### config.mk
export PLATFORM = asap7
export DESIGN_NAME = sli_timing_gen
export DESIGN_NICKNAME = d
export VERILOG_FILES = /design/src/rtl/sli_timing_gen.sv
export SDC_FILE = /design/constraint.sdc
export NUM_CORES = 1
export LEC_CHECK = 0
export BUFFER_PORTS_ARGS = -buffer_cell BUFx4_ASAP7_75t_R
export CAP_MARGIN = 20
export CORE_ASPECT_RATIO = 1.4
export CORE_MARGIN = 1
export CORE_UTILIZATION = 25
export CORNER = WC
export CTS_BUF_LIST = BUFx4_ASAP7_75t_R BUFx8_ASAP7_75t_R
export DETAILED_ROUTE_END_ITERATION = 6
export GPL_TIMING_DRIVEN = 0
export SLEW_MARGIN = 20
export SYNTH_ARGS = -nofsm -noshare
export SYNTH_HDL_FRONTEND = slang
export SYNTH_SLANG_ARGS = --single-unit
### constraint.sdc
# times in ps, capacitances in fF
create_clock -name clk -period 1550 [get_ports clk]
set_input_delay 0 -clock clk [delete_from_list [all_inputs] [get_ports clk]]
set_output_delay 0 -clock clk [all_outputs]
set_load 2 [all_outputs]
### src/rtl/sli_timing_gen.sv
// Free-running raster timing and test-pixel generator for offline operation of
// the SLI projector path; drives the RGB/blank/sync bundle for the pixel pipeline.
module sli_timing_gen #(
    parameter int unsigned H_ACT  = 1280,
    parameter int unsigned H_FP   = 110,
    parameter int unsigned H_SYNC = 40,
    parameter int unsigned H_BP   = 220,
    parameter int unsigned V_ACT  = 720,
    parameter int unsigned V_FP   = 5,
    parameter int unsigned V_SYNC = 5,
    parameter int unsigned V_BP   = 20
) (
    input  logic        clk,
    input  logic        rstn,
    input  logic        en,
    input  logic [1:0]  pat,
    input  logic [7:0]  level,
    output logic [7:0]  out_red,
    output logic [7:0]  out_green,
    output logic [7:0]  out_blue,
    output logic        out_hsync,
    output logic        out_vsync,
    output logic        out_blank,
    output logic [10:0] col,
    output logic [9:0]  row,
    output logic        sof,
    output logic [15:0] frame_cnt
);
    localparam int unsigned HW    = 11;
    localparam int unsigned VW    = 10;
    localparam int unsigned PW    = 8;
    localparam int unsigned FW    = 16;
    localparam int unsigned H_TOT = H_ACT + H_FP + H_SYNC + H_BP;
    localparam int unsigned V_TOT = V_ACT + V_FP + V_SYNC + V_BP;

    localparam logic [HW-1:0] H_LAST  = HW'(H_TOT - 1);
    localparam logic [VW-1:0] V_LAST  = VW'(V_TOT - 1);
    localparam logic [HW-1:0] H_ACT_C = HW'(H_ACT);
    localparam logic [VW-1:0] V_ACT_C = VW'(V_ACT);
    localparam logic [HW-1:0] HS_BEG  = HW'(H_ACT + H_FP);
    localparam logic [HW-1:0] HS_END  = HW'(H_ACT + H_FP + H_SYNC);
    localparam logic [VW-1:0] VS_BEG  = VW'(V_ACT + V_FP);
    localparam logic [VW-1:0] VS_END  = VW'(V_ACT + V_FP + V_SYNC);

    typedef enum logic {S_IDLE, S_RUN} state_e;

    state_e        state_q, state_d;
    logic [HW-1:0] hcnt_q, hcnt_d;
    logic [VW-1:0] vcnt_q, vcnt_d;
    logic [FW-1:0] frame_cnt_q, frame_cnt_d;
    logic [1:0]    pat_q, pat_d;
    logic [PW-1:0] level_q, level_d;
    logic [PW-1:0] pix_q, pix_d;
    logic [HW-1:0] col_q, col_d;
    logic [VW-1:0] row_q, row_d;
    logic          blank_q, blank_d;
    logic          hsync_q, hsync_d;
    logic          vsync_q, vsync_d;
    logic          sof_q, sof_d;

    logic          running, line_end, frame_end, origin, active;
    logic [1:0]    pat_cur;
    logic [PW-1:0] level_cur;

    always_comb begin
        running   = (state_q == S_RUN);
        line_end  = (hcnt_q == H_LAST);
        frame_end = running && line_end && (vcnt_q == V_LAST);
        origin    = running && (hcnt_q == '0) && (vcnt_q == '0);
        active    = (hcnt_q < H_ACT_C) && (vcnt_q < V_ACT_C);
    end

    always_ff @(posedge clk or negedge rstn) begin
        if (!rstn) state_q <= S_IDLE;
        else       state_q <= state_d;
    end

    // Stopping is only honoured at the last counter cycle, so frames are never cut short
    always_comb begin
        state_d = state_q;
        case (state_q)
            S_IDLE:  if (en) state_d = S_RUN;
            S_RUN:   if (frame_end && !en) state_d = S_IDLE;
            default: state_d = S_IDLE;
        endcase
    end

    // Raster counters, frame counter and once-per-frame pattern capture
    always_comb begin
        hcnt_d      = hcnt_q;
        vcnt_d      = vcnt_q;
        frame_cnt_d = frame_cnt_q;
        pat_d       = pat_q;
        level_d     = level_q;
        if (running) begin
            if (line_end) begin
                hcnt_d = '0;
                vcnt_d = (vcnt_q == V_LAST) ? '0 : vcnt_q + VW'(1);
            end else begin
                hcnt_d = hcnt_q + HW'(1);
            end
            if (frame_end) frame_cnt_d = frame_cnt_q + FW'(1);
            if (origin) begin
                pat_d   = pat;
                level_d = level;
            end
        end
    end

    // Output decode; pixel (0,0) uses the freshly sampled pattern, not last frame's
    always_comb begin
        blank_d   = 1'b1;
        hsync_d   = 1'b0;
        vsync_d   = 1'b0;
        sof_d     = 1'b0;
        col_d     = '0;
        row_d     = '0;
        pix_d     = '0;
        pat_cur   = origin ? pat : pat_q;
        level_cur = origin ? level : level_q;
        if (running) begin
            hsync_d = (hcnt_q >= HS_BEG) && (hcnt_q < HS_END);
            vsync_d = ((vcnt_q == VS_BEG) && (hcnt_q >= HS_BEG)) ||
                      ((vcnt_q > VS_BEG) && (vcnt_q < VS_END)) ||
                      ((vcnt_q == VS_END) && (hcnt_q < HS_BEG));
            sof_d   = origin;
            if (active) begin
                blank_d = 1'b0;
                col_d   = hcnt_q;
                row_d   = vcnt_q;
                case (pat_cur)
                    2'd0:    pix_d = level_cur;
                    2'd1:    pix_d = hcnt_q[PW-1:0];
                    2'd2:    pix_d = vcnt_q[PW-1:0];
                    default: pix_d = {PW{hcnt_q[6] ^ vcnt_q[6]}};
                endcase
            end
        end
    end

    always_ff @(posedge clk or negedge rstn) begin
        if (!rstn) begin
            hcnt_q      <= '0;
            vcnt_q      <= '0;
            frame_cnt_q <= '0;
            pat_q       <= '0;
            level_q     <= '0;
            pix_q       <= '0;
            col_q       <= '0;
            row_q       <= '0;
            blank_q     <= 1'b1;
            hsync_q     <= 1'b0;
            vsync_q     <= 1'b0;
            sof_q       <= 1'b0;
        end else begin
            hcnt_q      <= hcnt_d;
            vcnt_q      <= vcnt_d;
            frame_cnt_q <= frame_cnt_d;
            pat_q       <= pat_d;
            level_q     <= level_d;
            pix_q       <= pix_d;
            col_q       <= col_d;
            row_q       <= row_d;
            blank_q     <= blank_d;
            hsync_q     <= hsync_d;
            vsync_q     <= vsync_d;
            sof_q       <= sof_d;
        end
    end

    assign out_red   = pix_q;
    assign out_green = pix_q;
    assign out_blue  = pix_q;
    assign out_hsync = hsync_q;
    assign out_vsync = vsync_q;
    assign out_blank = blank_q;
    assign col       = col_q;
    assign row       = row_q;
    assign sof       = sof_q;
    assign frame_cnt = frame_cnt_q;

endmodule
[After elaboration in Yosys (flattened, before gate mapping)]
Index checks and enable logic that the tools add are counted.
Storage, ports and cells
  logic and storage cells: 68
  bits of input ports: 13
  output and inout bits: 65
  bits in registers: 81
Cells by class
  eq/ne operators: 6
  reduce and logical (&&, ||, !) cells: 18
  mux-type cells: 19
  add/subtract/negate cells: 3
  magnitude comparators: 7
  bitwise logic cells: 2
Operators with widths (count)
  11-bit less-than comparator, second input constant: 3
  11-bit 2-to-1 mux: 3
  10-bit == test, second input constant: 3
  10-bit 2-to-1 mux: 3
  8-bit 2-to-1 mux: 3
  8-bit one-hot mux with 3 select lines: 1
  10-bit less-than comparator, second input constant: 2
  16-bit by 1-bit adder with 16-bit output, second input constant: 1
  11-bit by 1-bit adder with 11-bit output, second input constant: 1
  11-bit == test, second input constant: 1
  11-bit greater-or-equal comparator, second input constant: 1
  11-bit zero test: 1
  10-bit by 1-bit adder with 10-bit output, second input constant: 1
  10-bit greater-than comparator, second input constant: 1
  1-bit logical AND: 10
  10-bit zero test: 1
  1-bit 2-to-1 mux: 7
  2-bit AND reduction: 2
  2-bit by 1-bit == test with 1-bit output, second input constant: 1
  2-bit == test, second input constant: 1
  2-bit zero test: 1
  1-bit logical OR: 2
  2-bit 2-to-1 mux: 1
  1-bit one-hot mux with 2 select lines: 1
  3 further kinds: 3

[Logic depth before layout (Yosys ltp)]
Gate-level depths: netlist of the first run.
  depth after elaboration: 8
  gate-level depth with buffers: 10
  mapped depth without buffers: 7

[Least setup slack after synthesis of the first run]
Ideal clock, no wire load.
  path kind: register -> register
  from: register vcnt_q[3]
  to: register frame_cnt_q[15] (netlist: frame_cnt[15])
  library setup time: 38.0 ps
  period minus slack after synthesis: 549.9 ps
  data arrival time: 512.0 ps
  data required time: 1512.0 ps
  path slack: 1000.1 ps
  path buffers: 1
  stages on the path, launching flop included: 8
  cells stage by stage: DFFASRHQNx1 OR2x6 OR5x1 OR5x1 BUFx6f OR3x1 OR5x1 XNOR2x1
On the way
  longest elaborated chain between the ends: 3
Ends and longest elaborated chain
  start, declared: RTL line 49  | logic [VW-1:0] vcnt_q, vcnt_d;
  start signal, assigned: RTL line 157  | vcnt_q <= vcnt_d;
  10-bit == test: RTL line 68  | frame_end = running && line_end && (vcnt_q == V_LAST);
  1-bit logical AND: RTL line 68
  2-bit AND reduction (no line)
  end signal, assigned: RTL line 158  | frame_cnt_q <= frame_cnt_d;
  end, declared: RTL line 50  | logic [FW-1:0] frame_cnt_q, frame_cnt_d;
No other way between the ends.
A chain may end at the register's enable or synchronous reset.

[Worst setup path after layout of the first run]
  from: register hcnt_q[4]
  to: register pix_q[5] (netlist: out_blue[5])
On the way
  longest elaborated chain between the ends: 8
  elaborated cells on any way between the ends: 13
  classes of those cells: 1 x order compare; 2 x eq/ne; 5 x mux; 5 x reduce/logical
Ends and longest elaborated chain
  start, declared: RTL line 48  | logic [HW-1:0] hcnt_q, hcnt_d;
  start signal, assigned: RTL line 156  | hcnt_q <= hcnt_d;
  11-bit zero test: RTL line 69  | origin = running && (hcnt_q == '0) && (vcnt_q == '0);
  1-bit logical AND (2 in series): RTL line 69
  2-bit 2-to-1 mux
  2-bit == test, or another cell as far along: RTL line 131  | case (pat_cur)
  8-bit one-hot mux with 3 select lines: RTL line 131
  8-bit 2-to-1 mux (*): RTL line 127  | if (active) begin
  8-bit 2-to-1 mux (*): RTL line 121  | if (running) begin
  via pix_d[5]: RTL line 53  | logic [PW-1:0] pix_q, pix_d;
  end signal, assigned: RTL line 161  | pix_q <= pix_d;
  end, declared: RTL line 53
Mark *: on every way through the listed nets, which the timed path passes. The rest lies on a longest branch.

==> impl_metrics.sql, run 1 <==
INSERT INTO impl_metrics (metric_group, metric, value, unit) VALUES
('status', 'status', 'complete, no violations', ''),
('global_routing', 'grt_usage', '0.0508', ''),
('floorplanning', 'placement_rows', '67', ''),
('timing', 'worst_slew_pin_slew', '201', 'ps'),
('run', 'max_cap_violations', '0', ''),
('setup_path', 'rr_worst_depth', '8', ''),
('setup_path', 'path_class', 'flop to flop', ''),
('timing', 'worst_clock_skew', '7.57', 'ps'),
('timing', 'period_minus_slack', '585', 'ps'),
('place', 'gp_routability_congestion', '0.532', ''),
('route', 'via_count', '4236', ''),
('route', 'via_per_inst', '5.64', ''),
('synth', 'synth.top_cell.area_share', '0.508', ''),
('cts', 'cts-root-to-sink-buffers', '2', ''),
('timing', 'report.final.hold_viol_count', '0', ''),
('floorplanning', 'die_area', '309', 'um^2'),
('place', 'numPortBuffers', '77', ''),
('timing', 'post_route_setup_tns', '0', 'ps'),
('timing', 'post-route-period-util', '0.378', ''),
('synth', 'yosys_warnings', '1', ''),
('floorplanning', 'floorplan.io_pins', '78', ''),
('synth', 'synth_top_cell_by_area', 'DFFASRHQNx1', ''),
('final_layout', 'final_cells', '751', ''),
('route', 'm2_length', '430', 'um'),
('setup_path', 'critPathCaptureType', 'flop', ''),
('min_path', 'timing.hold.worst.class', 'primary input to flop', ''),
('pwr', 'power_density', '1890', 'mW/mm^2'),
('min_path', 'timing.hold.worst_endpoint', 'pat_q[1]$_DFFE_PN0P_', ''),
('final_layout', 'antenna_diodes', '0', ''),
('route', 'wirelength', '1250', 'um'),
('setup_path', 'r2r_end', 'out_blue[5]$_DFF_PN0_', ''),
('timing', 'setup-violations-final', '0', ''),
('route', 'detailedRoute.firstPassIterationCount', '3', ''),
('synth', 'netlist_top_cells_area', 'DFFASRHQNx1 (51%), INVx1 (5.2%), NOR2x1 (4.9%)', ''),
('synth', 'ff_latch_count_synth', '81', ''),
('floorplanning', 'floorplan.core_area', '236', 'um^2'),
('cts', 'cts_buffers', '9', ''),
('setup_path', 'startpoint_type', 'flop', ''),
('setup_path', 'critical_path.max_fanout', '10', ''),
('route', 'drt_iter0_drc', '110', ''),
('route', 'detailroute.wirelength.m4', '68', 'um'),
('cts', 'cts_root_buffer', 'BUFx4', ''),
('timing', 'setup_repair_after_global_routing_missed_its_margin', 'false', ''),
('pwr', 'leakage', '929', 'nW'),
('final_layout', 'layout-drive-gt1-share', '0.376', ''),
('global_routing', 'grt_pass1_wl', '1990', 'um'),
('final_layout', 'number_of_nets_in_the_finished_design', '626', ''),
('synth', 'seq_area_frac_synth', '0.508', ''),
('cts', 'number_of_clock_sinks', '81', ''),
('place', 'post-dp-hpwl', '937', 'um'),
('synth', 'synth.lib_cells_used.distinct', '36', ''),
('setup_path', 'r2r_slack', '965', 'ps'),
('setup_path', 'critical_path.reg2reg.startpoint', 'hcnt_q[4]$_DFFE_PN0P_', ''),
('setup_path', 'critPathRequiredTime', '1609', 'ps'),
('global_routing', 'grt_pass1_vias', '4017', ''),
('place', 'place_inst', '705', ''),
('min_path', 'worst_hold_path.num_cells', '4', ''),
('timing', 'report.final.slew_viol_count', '0', ''),
('global_routing', 'grt_start_max_net_pins', '81', ''),
('pwr', 'worst_ir_drop_vdd', '0.445', 'mV'),
('synth', 'synth.cell_area', '60.4', 'um^2'),
('global_routing', 'globalRouteOverflowTotal', '0', ''),
('cts', 'clk_pin_slew', '35', 'ps'),
('route', 'detail-route-antenna-nets', '0', ''),
('route', 'remaining_drc_errors', '0', ''),
('setup_path', 'cp-startpoint', 'hcnt_q[4]$_DFFE_PN0P_', ''),
('route', 'routed_wire_length_per_instance', '1.66', 'um'),
('cts', 'tritoncts', 'done', ''),
('final_layout', 'most-common-layout-cells', 'BUFx4 (87), DFFASRHQNx1 (81), TIEHIx1 (81)', ''),
('timing', 'clock.fmax', '1710', 'MHz'),
('timing', 'max-slew-margin-rel', '0.372', ''),
('setup_path', 'worst-endpoint-arrival', '644', 'ps'),
('cts', 'maximum_level_of_the_cts_h_tree', '3', ''),
('route', 'total_m3_wirelength_after_detailed_routing', '695', 'um'),
('floorplanning', 'start_util', '0.256', ''),
('synth', 'netlist_instances', '414', ''),
('min_path', 'worst_hold_startpoint', 'pat[1]', ''),
('final_layout', 'areaGrowthSynthToFinish', '31.7', '%'),
('cts', 'clock_latency', '93', 'ps'),
('synth', 'syn_avg_cell_area', '0.146', 'um^2'),
('final_layout', 'final_common_cell', 'BUFx4', ''),
('floorplanning', 'dieHeight', '20.4', 'um'),
('floorplanning', 'fp.dieW', '15.1', 'um');
## final cells by class
cell class	count	area, um^2
Tie cell	81	3.54
Fill cell	1122	157
Timing Repair Buffer	108	10.2
Tap cell	134	3.91
Multi-Input combinational cell	217	23.1
Buffer	42	3.32
Inverter	73	3.21
Sequential cell	81	30.7
Clock buffer	12	1.30
Clock inverter	3	0.204
## synthesized netlist by cell type
cell and number:
AND2x2 9, AND3x1 18, AND4x1 5, AND4x2 2, AND5x1 5, AO21x1 15, AO221x1 2, AO22x1 4
AO32x1 3, AOI21x1 9, BUFx2 32, BUFx3 8, BUFx6f 2, DFFASRHQNx1 81, INVx1 72, INVx2 1
NAND2x1 9, NOR2x1 34, NOR3x1 1, OA211x2 7, OA21x2 11, OA31x2 1, OA33x2 2, OAI21x1 14
OR2x2 6, OR2x4 2, OR2x6 1, OR3x1 18, OR4x1 8, OR4x2 4, OR5x1 4, OR5x2 2
TIEHIx1 1, XNOR2x1 2, XNOR2x2 15, XOR2x2 4
## flip-flops by register name, summed over array words and instances, names as in the netlist
register	cells
vcnt_q	10
level_q	8
col	11
running	1
hcnt_q	11
out_blue	8
out_blank	1
frame_cnt	16
pat_q	2
out_hsync	1
out_vsync	1
sof	1
row	10
## cell families after synthesis
| logic type | after synthesis | synth area share |
|---|---|---|
| simple gates | 128 | 0.201 |
| buf+inv | 115 | 0.108 |
| compound gates | 68 | 0.126 |
| flops | 81 | 0.508 |
| other cells | 1 | 0.000724 |
| xor+xnor | 21 | 0.0562 |
## how the worst max path moves through the flow
stage | endpoint | cells past startpoint | slack (ps)
global route | out_blue[5]$_DFF_PN0_ | 8 | 948
detailed placement | out_blue[5]$_DFF_PN0_ | 8 | 976
finish | out_blue[5]$_DFF_PN0_ | 8 | 965
CTS | out_blue[5]$_DFF_PN0_ | 8 | 970
global placement | frame_cnt[15]$_DFFE_PN0P_ | 7 | 974
floorplan | frame_cnt[15]$_DFFE_PN0P_ | 7 | 1000
## per-layer routing
metal,vias to the layer above,GRT usage,share of wire
M4,59,0.0111,0.054
M6,0,0,0
M1,1646,-,-
M7,-,0,0
M3,175,0.116,0.56
M2,2356,0.0980,0.34
M5,0,0.0202,0.044
## power by group
group	internal [mW]	switching [mW]
clock	0.0122	0.0155
sequential	0.0486	0.00446
combinational	0.0366	0.0319
## worst max-delay path: stages (launching register included)
cell         delay, ps
DFFASRHQNx1         94
BUFx3               48
AND4x2              54
AND5x1             104
NAND2x1             37
BUFx3               50
OA33x2              81
OA211x2             60
AOI21x1             18
## per-stage QoR
stage          total power, mW  cell area (um^2)  hold slack [ps]  utilization  setup slack [ps]
2_1_floorplan            0.102              63.9            -42.8            -              1000
4_1_cts                  0.151              79.4           0.0161        0.336               970
6_report                 0.150              79.6             7.99        0.337               965
3_3_place_gp             0.122              75.7             47.0        0.320               974
3_5_place_dp             0.122              75.7             47.3        0.320               976
5_1_grt                  0.157              79.6            0.749        0.337               948
## what timing repair did
item,in CTS,in global routing
hold buffers,29,2
setup endpoints to repair,0,0
setup buffers,0,0
hold endpoints to repair,97,2
Power figures use the tool's default switching activity.
==> inputs of run 2 (changes only) <==
- clock period: 1550 -> 475 ps (I/O delays scaled with it)
==> impl_metrics.sql, run 2 (same netlist as run 1, synthesis figures left out) <==
INSERT INTO impl_metrics (metric_group, metric, value, unit) VALUES
('pwr', 'worst_ir_drop_vdd', '1.74', 'mV'),
('pwr', 'report.power.total', '0.525', 'mW'),
('global_routing', 'grt_pass1_vias', '4292', ''),
('cts', 'cts_root_buffer', 'BUFx4', ''),
('timing', 'period_minus_slack', '522', 'ps'),
('cts', 'clock_latency', '95', 'ps'),
('place', 'numPortBuffers', '77', ''),
('floorplanning', 'die_area', '309', 'um^2'),
('final_layout', 'final_common_cell', 'BUFx4', ''),
('cts', 'maximum_level_of_the_cts_h_tree', '3', ''),
('timing', 'clock.fmax', '1920', 'MHz'),
('route', 'total_m3_wirelength_after_detailed_routing', '719', 'um'),
('timing', 'max-slew-margin-rel', '0.473', ''),
('floorplanning', 'placement_rows', '67', ''),
('cts', 'number_of_clock_sinks', '81', ''),
('floorplanning', 'floorplan.core_area', '236', 'um^2'),
('status', 'status', 'finished with violations', ''),
('global_routing', 'grt_pass1_wl', '2130', 'um'),
('place', 'post-dp-hpwl', '925', 'um'),
('final_layout', 'areaGrowthSynthToFinish', '40.4', '%'),
('place', 'gp_routability_congestion', '0.521', ''),
('setup_path', 'critical_path.max_fanout', '3', ''),
('pwr', 'power_density', '6190', 'mW/mm^2'),
('floorplanning', 'floorplan.io_pins', '78', ''),
('cts', 'cts_buffers', '9', ''),
('route', 'via_count', '4485', ''),
('timing', 'fin_ws', '-46.9', 'ps'),
('route', 'remaining_drc_errors', '0', ''),
('route', 'm2_length', '456', 'um'),
('status', 'violations', 'negative setup slack', ''),
('run', 'max_cap_violations', '0', ''),
('setup_path', 'startpoint_type', 'flop', ''),
('final_layout', 'most-common-layout-cells', 'BUFx4 (86), BUFx2 (81), DFFASRHQNx1 (81), TIEHIx1 (81), INVx1 (71)', ''),
('final_layout', 'final_util', '0.359', ''),
('floorplanning', 'dieHeight', '20.4', 'um'),
('final_layout', 'layout-drive-gt1-share', '0.427', ''),
('floorplanning', 'fp.dieW', '15.1', 'um'),
('timing', 'setup_repair_after_global_routing_missed_its_margin', 'true', ''),
('timing', 'setup-violations-final', '21', ''),
('route', 'detailedRoute.firstPassIterationCount', '3', ''),
('cts', 'clk_pin_slew', '41', 'ps'),
('setup_path', 'critPathCaptureType', 'flop', ''),
('route', 'wirelength', '1330', 'um'),
('place', 'place_inst', '705', ''),
('floorplanning', 'start_util', '0.256', ''),
('route', 'routed_wire_length_per_instance', '1.67', 'um'),
('cts', 'cts-root-to-sink-buffers', '2', ''),
('route', 'drt_iter0_drc', '94', ''),
('timing', 'post-route-period-util', '1.10', ''),
('final_layout', 'antenna_diodes', '0', ''),
('setup_path', 'critPathRequiredTime', '538', 'ps'),
('timing', 'worst_clock_skew', '7.39', 'ps'),
('final_layout', 'max_reg_flops', '16', ''),
('setup_path', 'worst-endpoint-arrival', '585', 'ps'),
('cts', 'tritoncts', 'done', ''),
('route', 'detailroute.wirelength.m4', '85', 'um'),
('pwr', 'leakage', '1060', 'nW'),
('final_layout', 'number_of_nets_in_the_finished_design', '669', ''),
('route', 'detail-route-antenna-nets', '0', ''),
('timing', 'report.final.slew_viol_count', '0', ''),
('final_layout', 'final_cells', '795', ''),
('min_path', 'timing.hold.worst.class', 'primary input to flop', ''),
('global_routing', 'grt_start_max_net_pins', '81', ''),
('timing', 'report.final.hold_viol_count', '0', ''),
('global_routing', 'grt_usage', '0.0544', ''),
('timing', 'worst_slew_pin_slew', '169', 'ps'),
('global_routing', 'globalRouteOverflowTotal', '0', ''),
('route', 'via_per_inst', '5.64', ''),
('setup_path', 'path_class', 'flop to flop', '');
==> run 2: cell count changes in the layout (fill, tap and decap cells not counted), sizes merged <==
| cell | before | now |
|---|---|---|
| BUF | 162 | 206 |
==> run 2: timing repair <==
item / 4_1_cts / 5_1_grt
hold endpoints to repair: 99 / 1
setup endpoints to repair: 30 / 45
pin swaps: 29 / 14
hold buffers: 33 / 1
gates cloned: 1 / 0
setup buffers: 41 / 4
==> run 2: cell type report <==
type | count | area, um^2
Buffer | 37 | 3.50
Clock buffer | 13 | 1.55
Clock inverter | 3 | 0.277
Fill cell | 1168 | 152
Inverter | 73 | 3.25
Multi-Input combinational cell | 217 | 23.8
Sequential cell | 81 | 30.7
Tap cell | 134 | 3.91
Tie cell | 81 | 3.54
Timing Repair Buffer | 156 | 14.3
==> run 2: routing by layer <==
metal | GRT usage | part of all wire
M2 | 0.108 | 0.34
M7 | 0 | 0
M5 | 0.0259 | 0.050
M3 | 0.118 | 0.54
M4 | 0.0123 | 0.064
M6 | 0 | 0
==> run 2: stage by stage <==
stage / TNS, ps / instance area [um^2] / hold slack (ps) / worst slack, ps
floorplan: -498 / 64.4 / -42.8 / -59.0
global placement: -1230 / 76.2 / 46.1 / -91.5
detailed placement: -1299 / 76.2 / 46.2 / -96.6
CTS: -654 / 84.9 / 0.0833 / -58.1
global route: -837 / 84.8 / 2.46 / -59.9
finish: -557 / 84.8 / 5.92 / -46.9
==> run 2: worst paths after layout <==
kind | start | end | slack [ps] | cells after the start
worst min-delay path | pat[1] | out_blue[0]$_DFF_PN0_ | 6 | 5
max in group asynchronous | rstn | out_blue[6]$_DFF_PN0_ | 343 | 7
worst max-delay path | vcnt_q[2]$_DFFE_PN0P_ | frame_cnt[14]$_DFFE_PN0P_ | -47 | 7
worst max register to register | vcnt_q[2]$_DFFE_PN0P_ | frame_cnt[14]$_DFFE_PN0P_ | -47 | 7
min in group asynchronous | rstn | out_blank$_DFF_PN1_ | 30 | 7
worst min register to register | frame_cnt[15]$_DFFE_PN0P_ | frame_cnt[15]$_DFFE_PN0P_ | 100 | 2
==> run 2: report_power, final <==
| part | switching [mW] | internal [mW] | leakage [nW] | total [mW] |
|---|---|---|---|---|
| clock | 0.0548 | 0.0489 | 31.0 | 0.104 |
| sequential | 0.0163 | 0.158 | 166 | 0.175 |
| combinational | 0.110 | 0.136 | 859 | 0.247 |
==> run 2: worst max-delay path, stage by stage, from the launching register on <==
cell	delay [ps]
DFFASRHQNx1	98
BUFx6f	36
OR2x6	38
OR5x1	78
OR5x1	82
OR3x1	60
OR4x2	76
XNOR2x1	21
==> inputs of run 3 (changes only) <==
- REMOVE_ABC_BUFFERS: unset -> 1
==> impl_metrics.sql, run 3 (same netlist as run 1, synthesis figures left out) <==
INSERT INTO impl_metrics (metric_group, metric, value, unit) VALUES
('status', 'status', 'finished with violations', ''),
('status', 'violations', 'negative setup slack', ''),
('timing', 'clock.fmax', '1970', 'MHz'),
('setup_path', 'critPathCaptureType', 'flop', ''),
('global_routing', 'grt_start_max_net_pins', '81', ''),
('pwr', 'power_switching', '0.179', 'mW'),
('timing', 'report.final.slew_viol_count', '0', ''),
('floorplanning', 'floorplan.io_pins', '78', ''),
('global_routing', 'grt_usage', '0.0555', ''),
('timing', 'fin_ws', '-33.5', 'ps'),
('pwr', 'comb_power_share', '0.463', ''),
('final_layout', 'max_reg_flops', '16', ''),
('cts', 'cts_buffers', '9', ''),
('setup_path', 'critical_path.cell_chain', 'OR4x1 > OR3x1 > OR5x2 > OR3x1 > OR5x1 > XNOR2x1', ''),
('setup_path', 'worst_path_top_cell_family_by_delay', 'simple AND/OR/NAND/NOR gates', ''),
('setup_path', 'path_class', 'flop to flop', ''),
('cts', 'maximum_level_of_the_cts_h_tree', '3', ''),
('floorplanning', 'die_area', '309', 'um^2'),
('final_layout', 'most-common-layout-cells', 'BUFx2 (88), BUFx4 (85), DFFASRHQNx1 (81), TIEHIx1 (81), INVx1 (70)', ''),
('timing', 'worst_slew_pin_slew', '184', 'ps'),
('pwr', 'power_density', '6070', 'mW/mm^2'),
('final_layout', 'antenna_diodes', '0', ''),
('setup_path', 'max_stage_delay', '110', 'ps'),
('global_routing', 'grt_pass1_vias', '4272', ''),
('cts', 'number_of_clock_sinks', '81', ''),
('timing', 'hold_ws', '4.65', 'ps'),
('floorplanning', 'fp.dieW', '15.1', 'um'),
('route', 'remaining_drc_errors', '0', ''),
('route', 'detail-route-antenna-nets', '0', ''),
('route', 'via_per_inst', '5.74', ''),
('timing', 'worst_clock_skew', '7.56', 'ps'),
('timing', 'max-slew-margin-rel', '0.425', ''),
('global_routing', 'globalRouteOverflowTotal', '0', ''),
('global_routing', 'grt_pass1_wl', '2150', 'um'),
('timing', 'post_route_setup_tns', '-365', 'ps'),
('pwr', 'leakage', '1030', 'nW'),
('timing', 'report.final.hold_viol_count', '0', ''),
('setup_path', 'critical_path.max_fanout', '3', ''),
('final_layout', 'final_cells', '794', ''),
('route', 'via_count', '4557', ''),
('floorplanning', 'start_util', '0.256', ''),
('place', 'gp_routability_congestion', '0.539', ''),
('setup_path', 'critical-path-slowest-cell', 'DFFASRHQNx1', ''),
('timing', 'period_minus_slack', '509', 'ps'),
('final_layout', 'final_common_cell', 'BUFx2', ''),
('pwr', 'clock_power_share', '0.194', ''),
('timing', 'setup-violations-final', '20', ''),
('setup_path', 'worst-endpoint-arrival', '572', 'ps'),
('final_layout', 'final_util', '0.356', ''),
('route', 'drt_iter0_drc', '47', ''),
('min_path', 'timing.hold.worst.class', 'primary input to flop', ''),
('floorplanning', 'floorplan.core_area', '236', 'um^2'),
('route', 'm2_length', '437', 'um'),
('setup_path', 'startpoint_type', 'flop', ''),
('run', 'max_cap_violations', '0', ''),
('timing', 'setup_repair_after_global_routing_missed_its_margin', 'true', ''),
('route', 'detailroute.wirelength.m4', '97', 'um'),
('floorplanning', 'dieHeight', '20.4', 'um'),
('route', 'total_m3_wirelength_after_detailed_routing', '772', 'um'),
('pwr', 'int_pwr', '0.331', 'mW'),
('floorplanning', 'placement_rows', '67', ''),
('final_layout', 'areaGrowthSynthToFinish', '39.4', '%'),
('cts', 'clock_latency', '94', 'ps'),
('pwr', 'worst_ir_drop_vdd', '1.55', 'mV'),
('cts', 'cts_root_buffer', 'BUFx4', ''),
('final_layout', 'number_of_nets_in_the_finished_design', '668', ''),
('setup_path', 'critical_path.n_buffers_inverters', '0', ''),
('place', 'numPortBuffers', '77', ''),
('cts', 'cts-root-to-sink-buffers', '2', ''),
('route', 'routed_wire_length_per_instance', '1.73', 'um'),
('place', 'preCtsSetupSlack', '-159', 'ps'),
('timing', 'post-route-period-util', '1.07', ''),
('route', 'detailedRoute.firstPassIterationCount', '4', ''),
('place', 'post-dp-hpwl', '929', 'um'),
('cts', 'tritoncts', 'done', ''),
('place', 'place_inst', '667', ''),
('route', 'top_signal_layer_used', 'M5', ''),
('setup_path', 'critPathRequiredTime', '538', 'ps'),
('pwr', 'register_share_of_total_power', '0.343', ''),
('cts', 'clk_pin_slew', '39', 'ps'),
('pwr', 'power_switching_share', '0.350', ''),
('final_layout', 'layout-drive-gt1-share', '0.430', ''),
('route', 'wirelength', '1380', 'um'),
('setup_path', 'critPathMostFrequentCell', 'OR3x1', '');
-- run 3: per-stage QoR --
step / power (mW) / area [um^2]
2_1_floorplan: 0.311 / 60.6
3_3_place_gp: 0.377 / 72.4
3_5_place_dp: 0.377 / 73.0
4_1_cts: 0.509 / 83.4
5_1_grt: 0.531 / 84.2
6_report: 0.511 / 84.2
-- run 3: cell type report --
cell class                      instances  area [um^2]
Clock inverter                          4        0.306
Clock buffer                           12         1.44
Multi-Input combinational cell        218         23.8
Sequential cell                        81         30.7
Tie cell                               81         3.54
Fill cell                            1121          152
Inverter                               73         3.28
Timing Repair Buffer                  191         17.2
Tap cell                              134         3.91
-- run 3: tightest hold or removal path: cells and delay by family --
family                 cells  cell delay [ps]
AOI/OAI and AO/OA          1               36
buffers and inverters      3               88
-- run 3: path summary, 6_finish.rpt --
path	start	to	cells past startpoint	slack, ps
hold reg to reg	frame_cnt[15]$_DFFE_PN0P_	frame_cnt[15]$_DFFE_PN0P_	2	100
setup / recovery	hcnt_q[4]$_DFFE_PN0P_	frame_cnt[15]$_DFFE_PN0P_	6	-34
min in group asynchronous	rstn	out_blank$_DFF_PN1_	7	23
max in group asynchronous	rstn	col[9]$_DFF_PN0_	7	345
hold / removal	level[6]	level_q[6]$_DFFE_PN0P_	4	5
setup reg to reg	hcnt_q[4]$_DFFE_PN0P_	frame_cnt[15]$_DFFE_PN0P_	6	-34
-- run 3: power groups by stage --
| stage | combinational [mW] | clock, mW | sequential (mW) |
|---|---|---|---|
| 2_1_floorplan | 0.122 | 0 | 0.189 |
| 3_3_place_gp | 0.181 | 0 | 0.196 |
| 3_5_place_dp | 0.181 | 0 | 0.196 |
| 4_1_cts | 0.232 | 0.101 | 0.175 |
| 5_1_grt | 0.248 | 0.105 | 0.177 |
| 6_report | 0.237 | 0.0994 | 0.175 |
-- run 3: routing by layer --
layer / GRT usage / up-vias
M2: 0.106 / 2503
M4: 0.0123 / 67
M1: - / 1733
M7: 0 / -
M6: 0 / 0
M5: 0.0216 / 0
M3: 0.128 / 254
-- run 3: repair_timing --
action	in CTS	in global routing
hold buffers	34	0
setup buffers	68	11
pin swaps	25	20
cloned	1	0
setup endpoints to repair	50	35
hold endpoints to repair	99	0
